## src/rtl/binary_to_bcd_converter_pkg.sv

```systemverilog
// rtl/binary_to_bcd_converter_pkg.sv - shared seven-segment constants and FSM encoding
//
// Purpose: state encoding for the binary-to-BCD converter FSM, the BCD digit
// width, and a constant helper giving the largest value representable in a
// given number of decimal digits.
// Ports: none (package).
package binary_to_bcd_converter_pkg;

  localparam int DIGIT_W = 4;

  typedef enum logic [1:0] {
    IDLE   = 2'd0,
    SHIFT  = 2'd1,
    FINISH = 2'd2
  } state_t;

  // 10^digits - 1, evaluated at elaboration time for the overflow limit.
  function automatic longint unsigned max_decimal(input int digits);
    longint unsigned r;
    r = 64'd1;
    for (int i = 0; i < digits; i++) begin
      r = r * 64'd10;
    end
    return r - 64'd1;
  endfunction

endpackage

```

## src/rtl/bcd_digit_adjust.sv

```systemverilog
// rtl/bcd_digit_adjust.sv - double-dabble nibble correction
//
// Purpose: pre-shift correction of one BCD digit; a nibble of 5 or more gets 3
// added so that the following left shift carries correctly into the next digit.
// Ports:
//   nibble   in  DIGIT_W  current scratch digit
//   adjusted out DIGIT_W  nibble + 3 when nibble >= 5, else nibble
module bcd_digit_adjust
  import binary_to_bcd_converter_pkg::*;
(
  input  logic [DIGIT_W-1:0] nibble,
  output logic [DIGIT_W-1:0] adjusted
);

  assign adjusted = (nibble >= DIGIT_W'(5)) ? nibble + DIGIT_W'(3) : nibble;

endmodule

```

## src/rtl/binary_to_bcd_converter.sv

```systemverilog
// rtl/binary_to_bcd_converter.sv - sequential double-dabble binary to packed BCD converter
//
// Purpose: converts an unsigned binary value into NUM_DIGITS packed BCD digits
// using one double-dabble iteration per clock, saturating to all nines when the
// value does not fit.
// Ports:
//   clock    in   1               rising-edge clock
//   resetN   in   1               asynchronous active-low reset
//   start    in   1               conversion request (honoured in IDLE/FINISH)
//   binary   in   BIN_WIDTH       value sampled on an accepted start
//   busy     out  1               high while iterating (SHIFT)
//   done     out  1               one-cycle completion pulse (FINISH)
//   bcd      out  4*NUM_DIGITS    registered result, digit 0 in bits [3:0]
//   overflow out  1               registered: last accepted input did not fit
module binary_to_bcd_converter
  import binary_to_bcd_converter_pkg::*;
#(
  parameter int NUM_DIGITS = 4,
  parameter int BIN_WIDTH  = 14
) (
  input  logic                          clock,
  input  logic                          resetN,
  input  logic                          start,
  input  logic [BIN_WIDTH-1:0]          binary,
  output logic                          busy,
  output logic                          done,
  output logic [DIGIT_W*NUM_DIGITS-1:0] bcd,
  output logic                          overflow
);

  localparam int BCD_W = DIGIT_W * NUM_DIGITS;
  localparam int CNT_W = $clog2(BIN_WIDTH + 1);
  localparam int ALL_W = BCD_W + BIN_WIDTH;

  localparam longint unsigned MAX_DEC  = max_decimal(NUM_DIGITS);
  localparam logic [CNT_W-1:0] CNT_LOAD = CNT_W'(BIN_WIDTH);
  localparam logic [CNT_W-1:0] CNT_ONE  = CNT_W'(1);
  localparam logic [BCD_W-1:0] SAT_BCD  = {NUM_DIGITS{4'h9}};

  state_t                 state;
  state_t                 state_next;
  logic [BIN_WIDTH-1:0]   shift_bin;
  logic [BCD_W-1:0]       scratch;
  logic [CNT_W-1:0]       count;
  logic                   ovf_pending;

  logic [BCD_W-1:0]       adjusted;
  logic [ALL_W-1:0]       combined;
  logic [BCD_W-1:0]       scratch_shifted;
  logic [BIN_WIDTH-1:0]   bin_shifted;
  logic                   accept;
  logic                   last_iter;
  logic                   exceeds;

  // Per-digit add-3 correction ahead of the shift.
  for (genvar d = 0; d < NUM_DIGITS; d++) begin : g_digit
    bcd_digit_adjust u_adjust (
      .nibble   (scratch[d*DIGIT_W +: DIGIT_W]),
      .adjusted (adjusted[d*DIGIT_W +: DIGIT_W])
    );
  end

  // The top bit shifted out of the scratch is dropped; such inputs are
  // exactly the ones caught by the overflow compare and saturated anyway.
  assign combined        = {adjusted, shift_bin} << 1;
  assign scratch_shifted = combined[ALL_W-1 -: BCD_W];
  assign bin_shifted     = combined[BIN_WIDTH-1:0];

  assign accept    = start && ((state == IDLE) || (state == FINISH));
  assign last_iter = (state == SHIFT) && (count == CNT_ONE);
  assign exceeds   = 64'(binary) > MAX_DEC;

  assign busy = (state == SHIFT);
  assign done = (state == FINISH);

  always_ff @(posedge clock or negedge resetN) begin
    if (!resetN) begin
      state <= IDLE;
    end else begin
      state <= state_next;
    end
  end

  always_comb begin
    state_next = state;
    case (state)
      IDLE: begin
        if (start) begin
          state_next = SHIFT;
        end
      end
      SHIFT: begin
        if (count == CNT_ONE) begin
          state_next = FINISH;
        end
      end
      FINISH: begin
        // A start seen here restarts immediately for back-to-back use.
        state_next = start ? SHIFT : IDLE;
      end
      default: begin
        state_next = IDLE;
      end
    endcase
  end

  always_ff @(posedge clock or negedge resetN) begin
    if (!resetN) begin
      shift_bin   <= '0;
      scratch     <= '0;
      count       <= '0;
      ovf_pending <= 1'b0;
      bcd         <= '0;
      overflow    <= 1'b0;
    end else if (accept) begin
      shift_bin   <= binary;
      scratch     <= '0;
      count       <= CNT_LOAD;
      ovf_pending <= exceeds;
    end else if (state == SHIFT) begin
      shift_bin <= bin_shifted;
      scratch   <= scratch_shifted;
      count     <= count - CNT_ONE;
      if (last_iter) begin
        bcd      <= ovf_pending ? SAT_BCD : scratch_shifted;
        overflow <= ovf_pending;
      end
    end
  end

endmodule

```

## config.mk

```make
export PLATFORM = asap7
export DESIGN_NAME = binary_to_bcd_converter
export DESIGN_NICKNAME = d
export VERILOG_FILES = /design/src/rtl/binary_to_bcd_converter_pkg.sv /design/src/rtl/bcd_digit_adjust.sv /design/src/rtl/binary_to_bcd_converter.sv
export SDC_FILE = /design/constraint.sdc
export NUM_CORES = 1
export LEC_CHECK = 0
export BUFFER_PORTS_ARGS = -buffer_cell BUFx3_ASAP7_75t_R
export CAP_MARGIN = 25
export CELL_PAD_IN_SITES_DETAIL_PLACEMENT = 1
export CELL_PAD_IN_SITES_GLOBAL_PLACEMENT = 1
export CORE_UTILIZATION = 25
export CORNER = TC
export DETAILED_ROUTE_END_ITERATION = 8
export GPL_ROUTABILITY_DRIVEN = 0
export HOLD_SLACK_MARGIN = 12.0
export PLACE_DENSITY_LB_ADDON = 0.05
export SYNTH_ARGS = -nofsm -noshare
export SYNTH_HDL_FRONTEND = slang
export SYNTH_SLANG_ARGS = --single-unit
export TNS_END_PERCENT = 10
```

## constraint.sdc

```tcl
# times in ps, capacitances in fF
create_clock -name clock -period 320 [get_ports clock]
set_input_delay 48 -clock clock [delete_from_list [all_inputs] [get_ports clock]]
set_output_delay 48 -clock clock [all_outputs]
set_load 5 [all_outputs]
```

==> results of run 1 <==
==> sequential cells by signal (all words and copies together) (netlist names) <==
name and flops:
state 2, ovf_pending 1, bcd 16, overflow 1, scratch 16, count 4, shift_bin 14
==> layout make-up <==
type                    instances  area, um^2  area share
flip-flops and latches         54        20.5       0.435
multi-input cells             129        14.8       0.315
repair buffers                 45        3.89      0.0827
well taps                      90        2.62      0.0558
tie cells                      54        2.36      0.0502
inverters                      43        1.95      0.0415
clock buffers                   7       0.919      0.0195
==> tightest hold or removal path: cells and delay by family <==
kind | cells | cell delay, ps
buffers and inverters | 1 | 14
AOI/OAI and AO/OA | 2 | 36
==> layout by cell type, fill, tap and decap left out <==
| cell type | Yosys | final |
|---|---|---|
| NAND2x2 | 3 | 3 |
| INVx5 | 1 | 1 |
| AOI21x1 | 1 | 1 |
| NAND3x1 | 4 | 4 |
| OAI21x1 | 4 | 4 |
| AO21x1 | 26 | 26 |
| AO32x1 | 18 | 18 |
| INVx1 | 41 | 41 |
| NOR2x1 | 5 | 5 |
| AND4x2 | 1 | 1 |
| AOI22x1 | 7 | 7 |
| AND5x1 | 1 | 1 |
| OR3x1 | 1 | 1 |
| AND4x1 | 2 | 2 |
| BUFx4 | 0 | 5 |
| OR2x2 | 3 | 3 |
| OA21x2 | 5 | 5 |
| AO221x1 | 1 | 1 |
| XNOR2x2 | 6 | 6 |
| DFFASRHQNx1 | 54 | 54 |
| BUFx3 | 1 | 42 |
| AND3x1 | 3 | 3 |
| INVx2 | 1 | 1 |
| AND2x2 | 2 | 2 |
| NAND2x1 | 8 | 8 |
| OR4x1 | 1 | 1 |
| TIEHIx1 | 1 | 54 |
| BUFx2 | 14 | 3 |
| OA211x2 | 8 | 8 |
| OAI22x1 | 19 | 19 |
| BUFx10 | 0 | 2 |
==> how the worst max path moves through the flow <==
stage | from | slack (ps) | cells after the start | endpoint
after floorplan | state[0]$_DFFE_PN0P_ | 74 | 6 | bcd[11]$_DFFE_PN0P_
after global placement | state[0]$_DFFE_PN0P_ | 63 | 6 | bcd[14]$_DFFE_PN0P_
after detailed placement | state[0]$_DFFE_PN0P_ | 62 | 6 | bcd[14]$_DFFE_PN0P_
after CTS | state[0]$_DFFE_PN0P_ | 12 | 4 | done
after global routing | state[0]$_DFFE_PN0P_ | 3 | 4 | done
final | state[0]$_DFFE_PN0P_ | 18 | 4 | done
==> power by group through the flow <==
stage	Clock [mW]	Combinational (mW)	Sequential, mW
detailed placement	0	0.499	0.402
finish	0.120	0.492	0.394
global placement	0	0.498	0.402
floorplan	0	0.436	0.370
CTS	0.123	0.500	0.396
global route	0.129	0.521	0.402
==> layer usage <==
metal	up-vias	global-route usage	wire (um)
M1	971	-	-
M2	1540	0.112	349
M3	95	0.103	421
M4	21	0.0207	52
M5	0	0.0151	22
M6	0	0	0
M7	-	0	0
==> per-stage QoR <==
stage / worst slack [ps] / instances / power, mW / hold WS [ps]
detailed placement: 62.3 / 412 / 0.901 / 57.0
CTS: 11.7 / 421 / 1.02 / 13.8
finish: 17.7 / 422 / 1.01 / 19.6
global placement: 63.3 / 412 / 0.899 / 57.4
floorplan: 73.6 / 296 / 0.805 / 26.8
global route: 3.06 / 422 / 1.05 / 15.0
==> synthesized netlist by cell type, drive strengths merged <==
master and count:
DFFASRHQN 54, INV 43, AO21 26, OAI22 19
AO32 18, BUF 16, NAND2 11, OA211 8
AOI22 7, XNOR2 6, NOR2 5, OA21 5
NAND3 4, OAI21 4, AND3 3, AND4 3
OR2 3, AND2 2, AND5 1, AO221 1
AOI21 1, OR3 1, OR4 1, TIEHI 1
==> logic make-up (layout without fill, tap and decap cells) <==
| logic type | after synthesis | in the layout | share of synthesized area |
|---|---|---|---|
| DFF | 54 | 54 | 0.529 |
| xor gates and xnor gates | 6 | 6 | 0.0249 |
| other | 1 | 54 | 0.00113 |
| AOI/OAI and AO/OA | 89 | 89 | 0.267 |
| buffers and inverters | 59 | 95 | 0.0859 |
| and+or+nand+nor | 34 | 34 | 0.0916 |
==> run summary, run 1 <==
Status: finished clean
Post-DP Area: 45.9 um^2
Fin. Hold Viols: 0
Crit path kind: flop to primary output
WP buf/inv: 3
Initial drt markers: 64
Via/cell ratio: 6.23
Cts repair resizes: 0
Syn Std Cell Area: 38.7 um^2
Min Clock Period, post-route: 302 ps
Clk root buf: BUFx4
Syn_area_per_cell: 0.159 um^2
R2R setup slack: 50 ps
Initial core utilization: 0.257
Critical path launch point type: flop
Leakage: 29.2 nW
First-pass GRT wire length: 1.32 mm
Vias in the first global route: 2479
Ranking of synthesized cells by area: DFFASRHQNx1 (53%), OAI22x1 (7.2%), AO21x1 (5.9%)
DRC: 0
Core area: 150 um^2
Largest net degree at the start of global routing: 55
Yosys warning total: 1
Clock Skews: 4.23 ps
Hold EP: shift_bin[3]$_DFFE_PN0P_
Worst setup EP type: primary output
Worst path most repeated cell: BUFx3
Maximum VDD drop: 0.00365 V
Area Overhead vs Synth: 21.7%
Num CTS Buffers: 5
Area leader, netlist: DFFASRHQNx1
Clock-pin slew on the worst setup and hold paths: 28 ps
Clock power frac: 0.119
Setup TNS: 0 ps
Comb pwr share: 0.489
DRT antenna net count: 0
Die Wd: 14.4 um
Mapped Cells: 243
Post-synth cell types: 30
Int Pwr: 0.591 mW
Fmax: 3.31 GHz
Yosys top cell area share: 0.529
Wire per inst: 2.00 um
#FFs+latches synth: 54
Post-CTS Setup Bufs: 0
HP Class: input pin to flop
Chip Height: 14.4 um
Vias: 2627
Critical path, cell by cell: INVx1, BUFx3, NOR2x1, BUFx3
Die area: 208 um^2
Fin util: 0.313
Tot GR Track Use: 0.0514
Sw Ratio: 0.412
# rows: 45
Global route overflow: 0
CTS tree: built
Max Slew Vio Count: 0
Share of cells above drive strength 1: 0.247
Power Density: 21400 nW/um^2
FF-to-FF path depth: 5
PortBufs: 35
CTS H-tree lvls: 2
CP delay by family, top: buffers and inverters
Flop pwr share: 0.392
Crit share post-route: 0.945
Worst slew margin: 0.450
Sw power: 0.415 mW
Worst skew pair latency: 61 ps
CP max-delay cell: DFFASRHQNx1
Dpl hpwl: 590 um
RR Endpoint: shift_bin[0]$_DFFE_PN0P_
Crit path arrival time: 254 ps
# fillers: 821
# hold bufs at CTS: 2
Hold Path Origin: binary[3]
Worst slew pin tran: 176 ps
Crit path required time: 272 ps
Antenna diode count: 0
Longest Clk Path Bufs: 2
CTS Sinks: 54
Unrepaired setup endpoints after global routing: no
Setup violators final: 0
CP max FO: 22
First drt pass iteration count: 3
Design area: 47.1 um^2
Post-Route WL: 846 um
Hold Path Stages: 3
R2r startpoint: state[0]$_DFFE_PN0P_
Max-cap violation count: 0
Worst path max stage delay: 78 ps
Register area share after synthesis: 0.529
I/O Pins: 36
Final #Nets: 349
Note: power is estimated with default switching activity, not from simulation.
==> run 2, diff against run 1 <==
Clock period 320 ps to 300 ps, I/O delays scaled along.
==> run 2 against run 1 <==
Net effect:
- utilization is 0.78 points higher
- largest cell class unchanged
- setup slack better by 3.2 ps
- sequential power up 5.8%
- worst hold slack worse by 3.1 ps
- register-to-register slack got worse by 14 ps
- critical endpoint unchanged
==> run summary, run 2 (same netlist as run 1, synthesis figures left out) <==
Commonest cells after routing, fill and taps aside: DFFASRHQNx1 (54), TIEHIx1 (54), BUFx3 (44), INVx1 (41), AO21x1 (26)
Gr busiest metal: M2
Core area: 150 um^2
Initial core utilization: 0.257
Leakage: 30.5 nW
M4 GRT Util: 0.0221
Power Density: 22600 nW/um^2
First-pass GRT wire length: 1.37 mm
Fmax: 3.58 GHz
CTS H-tree lvls: 2
Min Clock Period, post-route: 279 ps
Maximum VDD drop: 0.00326 V
CTS Sinks: 54
Dpl hpwl: 599 um
Clock Skews: 3.36 ps
Storage element area: 20.5 um^2
Top Registers: bcd (16), scratch (16), shift_bin (14)
DRC: 0
PortBufs: 35
Setup violators final: 0
Fin. Hold Viols: 0
# rows: 45
CP max FO: 12
Clock-pin slew on the worst setup and hold paths: 29 ps
Worst skew pair latency: 60 ps
First drt pass iteration count: 4
Area Overhead vs Synth: 24.7%
M2 usage: 0.112
Via/cell ratio: 6.05
Post-Route WL: 875 um
Chip Height: 14.4 um
M3 Track Usage GR: 0.111
Crit share post-route: 0.930
Setup crit start: state[0]$_DFFE_PN0P_
Tot GR Track Use: 0.0533
I/O Pins: 36
CTS tree: built
Crit path kind: flop to primary output
R2r startpoint: state[0]$_DFFE_PN0P_
Clk root buf: BUFx4
HP Class: input pin to flop
Critical path launch point type: flop
Longest Clk Path Bufs: 2
Unrepaired setup endpoints after global routing: no
Initial drt markers: 78
Vias: 2646
Largest net degree at the start of global routing: 55
Crit path required time: 255 ps
Die area: 208 um^2
Worst setup EP type: primary output
Share of cells above drive strength 1: 0.280
Final #Nets: 363
Min Hold Slack: 16.5 ps
# fillers: 832
Max Slew Vio Count: 0
Setup TNS: 0 ps
Max-cap violation count: 0
Worst slew pin tran: 171 ps
Area of the multi-input gates: 14.8 um^2
Vias in the first global route: 2605
Final std cells w/o fill: 437
Worst slew margin: 0.467
Status: finished clean
Crit path arrival time: 234 ps
Hold Path Origin: binary[12]
Num CTS Buffers: 5
Die Wd: 14.4 um
Placed instance count: 414
Cts repair resizes: 0
Wire per inst: 2.00 um
Antenna diode count: 0
Global route overflow: 0
DRT antenna net count: 0
run 2: changes by cell type in the layout (fill, tap and decap cells not counted), sizes merged:
cell / before / now
BUF: 52 / 67
run 2: critical path, stage by stage, from the launching register on:
cell and delay (ps):
DFFASRHQNx1 65, INVx1 29, BUFx3 37, NOR2x1 15, BUFx3 26
run 2: worst paths after layout:
kind / to / slack, ps / cells past startpoint
max: done / 21 / 4
max in group asynchronous: bcd[14]$_DFFE_PN0P_ / 238 / 2
min: shift_bin[12]$_DFFE_PN0P_ / 17 / 3
min reg2reg: bcd[10]$_DFFE_PN0P_ / 56 / 1
max reg2reg: bcd[14]$_DFFE_PN0P_ / 37 / 7
min in group asynchronous: shift_bin[10]$_DFFE_PN0P_ / 23 / 2
run 2: repair_timing:
item                       CTS  global route
setup buffers                1             0
hold endpoints to repair     5            11
hold buffers                 3            11
setup endpoints to repair    1             0
run 2: metal layers:
| layer | wire [um] | share of wire |
|---|---|---|
| M7 | 0 | 0 |
| M6 | 0 | 0 |
| M5 | 21 | 0.024 |
| M4 | 46 | 0.053 |
| M3 | 447 | 0.51 |
| M2 | 359 | 0.41 |
run 2: area by class of cell:
type	count	area share
Sequential cell	54	0.424
Inverter	43	0.0405
Timing Repair Buffer	59	0.104
Tie cell	54	0.0490
Multi-Input combinational cell	129	0.308
Tap cell	90	0.0544
Clock buffer	8	0.0200
run 2: per-stage QoR:
stage	util	worst slack (ps)	power [mW]	area (um^2)
detailed placement	0.307	47.3	0.969	46.2
floorplan	-	53.6	0.859	41.0
CTS	0.316	16.8	1.10	47.4
finish	0.321	20.9	1.09	48.2
global route	0.321	5.61	1.14	48.2
global placement	0.307	48.4	0.970	46.2
run 2: report_power, final:
group	total (mW)	switching, mW	internal (mW)
combinational	0.546	0.289	0.257
clock	0.127	0.0682	0.0587
sequential	0.417	0.0912	0.326
total	1.09	0.448	0.642
==> run 3, diff against run 2 <==
Clock period 300 ps to 260 ps, I/O delays scaled along.
==> run 3 against run 2 <==
Net effect:
- combinational power increased by 22%
- clock-buffer cell count unchanged
- sequential power increased by 17%
- largest cell class unchanged
- first-iteration DRC count increased by 47%
- non-clock buffer count increased by 20
- cell area increased by 4.7%
- total power increased by 19%
- die area unchanged
==> run summary, run 3 (same netlist as run 1, synthesis figures left out) <==
Min Clock Period, post-route: 254 ps
Clock power frac: 0.114
Dpl hpwl: 619 um
DRT antenna net count: 0
Fin util: 0.336
Vias in the first global route: 2743
Post-Route WL: 912 um
Chip Height: 14.4 um
Core area: 150 um^2
Clk root buf: BUFx4
Longest Clk Path Bufs: 2
Initial drt markers: 115
CP max FO: 11
Fin. Hold Viols: 0
Vias: 2796
Share of cells above drive strength 1: 0.326
Fmax: 3.94 GHz
Crit path arrival time: 215 ps
Commonest cells after routing, fill and taps aside: DFFASRHQNx1 (54), TIEHIx1 (54), BUFx3 (53), INVx1 (40), AO21x1 (26)
Area Overhead vs Synth: 30.5%
Final #Nets: 384
First-pass GRT wire length: 1.43 mm
R2r startpoint: state[0]$_DFFE_PN0P_
Leakage: 34.8 nW
Worst setup EP type: primary output
DRC: 0
Crit path kind: flop to primary output
Sw Ratio: 0.410
Maximum VDD drop: 0.00388 V
Max-cap violation count: 0
Int Pwr: 0.768 mW
Top Registers: bcd (16), scratch (16), shift_bin (14)
I/O Pins: 36
Num CTS Buffers: 5
R2R setup slack: 11 ps
HP Class: input pin to async pin
Wire per inst: 1.99 um
Comb pwr share: 0.513
Worst skew pair latency: 61 ps
Worst slew margin: 0.425
Crit path required time: 221 ps
Setup slack after layout: 6.15 ps
Antenna diode count: 0
First drt pass iteration count: 3
PortBufs: 35
CTS H-tree lvls: 2
Global route overflow: 0
CTS tree: built
Tot GR Track Use: 0.0554
Clock-pin slew on the worst setup and hold paths: 30 ps
Worst slew pin tran: 184 ps
Tot Pwr: 1.30 mW
Sw power: 0.534 mW
Initial core utilization: 0.257
Worst slack, placed: 8.22 ps
# rows: 45
Max Slew Vio Count: 0
Clock Skews: 4.06 ps
Power Density: 25800 nW/um^2
Die area: 208 um^2
Die Wd: 14.4 um
Largest net degree at the start of global routing: 55
RR Endpoint: bcd[14]$_DFFE_PN0P_
Crit share post-route: 0.976
Unrepaired setup endpoints after global routing: yes
Flop pwr share: 0.373
CTS Sinks: 54
FF-to-FF path depth: 7
Setup violators final: 0
Status: finished clean
Critical path launch point type: flop
Via/cell ratio: 6.10
-- run 3: cell count changes in the layout (fill, tap and decap cells not counted), sizes merged --
| cell | before | now |
|---|---|---|
| BUF | 67 | 87 |
| NAND2 | 11 | 12 |
-- run 3: how the worst max path moves through the flow --
| stage | endpoint | from | slack [ps] | depth (start not counted) |
|---|---|---|---|---|
| 2_1_floorplan | bcd[11]$_DFFE_PN0P_ | state[0]$_DFFE_PN0P_ | 14 | 6 |
| 5_1_grt | busy | state[0]$_DFFE_PN0P_ | -4 | 5 |
| 3_5_place_dp | bcd[14]$_DFFE_PN0P_ | count[0]$_DFFE_PN0P_ | 8 | 6 |
| 6_report | done | state[0]$_DFFE_PN0P_ | 6 | 4 |
| 4_1_cts | done | state[0]$_DFFE_PN0P_ | -0.1 | 4 |
| 3_3_place_gp | bcd[14]$_DFFE_PN0P_ | count[0]$_DFFE_PN0P_ | 10 | 6 |
-- run 3: worst max-delay path: stages (launching register included) --
cell         delay [ps]
DFFASRHQNx1          70
INVx2                20
BUFx6f               25
NOR2x2               12
BUFx6f               22
-- run 3: what timing repair did --
item | 4_1_cts | 5_1_grt
endpoints found under the hold margin | 69 | 0
gates cloned | 1 | 0
pin swaps | 1 | 0
hold buffers | 19 | 0
gates resized for setup | 2 | 6
endpoints found under the setup margin | 2 | 11
setup buffers | 5 | 9
-- run 3: through the flow --
| stage | hold WS [ps] | area (um^2) | std cells | TNS (ps) |
|---|---|---|---|---|
| floorplan | 17.8 | 41.0 | 296 | 0 |
| global placement | 57.4 | 46.4 | 416 | 0 |
| detailed placement | 57.5 | 46.4 | 416 | 0 |
| CTS | 20.5 | 49.4 | 449 | -0.0999 |
| global route | 18.4 | 50.5 | 458 | -6.47 |
| finish | 15.5 | 50.5 | 458 | 0 |
-- run 3: routing by layer --
metal | wire length (um) | GRT usage | up-vias
M3 | 462 | 0.114 | 79
M5 | 30 | 0.0224 | 0
M6 | 0 | 0 | 0
M4 | 37 | 0.0155 | 23
M2 | 382 | 0.118 | 1651
M1 | - | - | 1043
M7 | 0 | 0 | -
-- run 3: cell type report --
type                       instances  area (um^2)
clock buffer                       8        0.962
fill                             857         99.8
inverter                          43         1.98
multi-input combinational        130         15.0
sequential                        54         20.5
tap                               90         2.62
tie                               54         2.36
timing repair buffer              79         7.04
-- run 3: power by group through the flow --
stage | clock [mW] | combinational, mW | sequential, mW
after floorplan | 0 | 0.536 | 0.455
after global placement | 0 | 0.637 | 0.494
after detailed placement | 0 | 0.636 | 0.494
after CTS | 0.153 | 0.660 | 0.487
after global routing | 0.160 | 0.703 | 0.495
final | 0.148 | 0.668 | 0.486
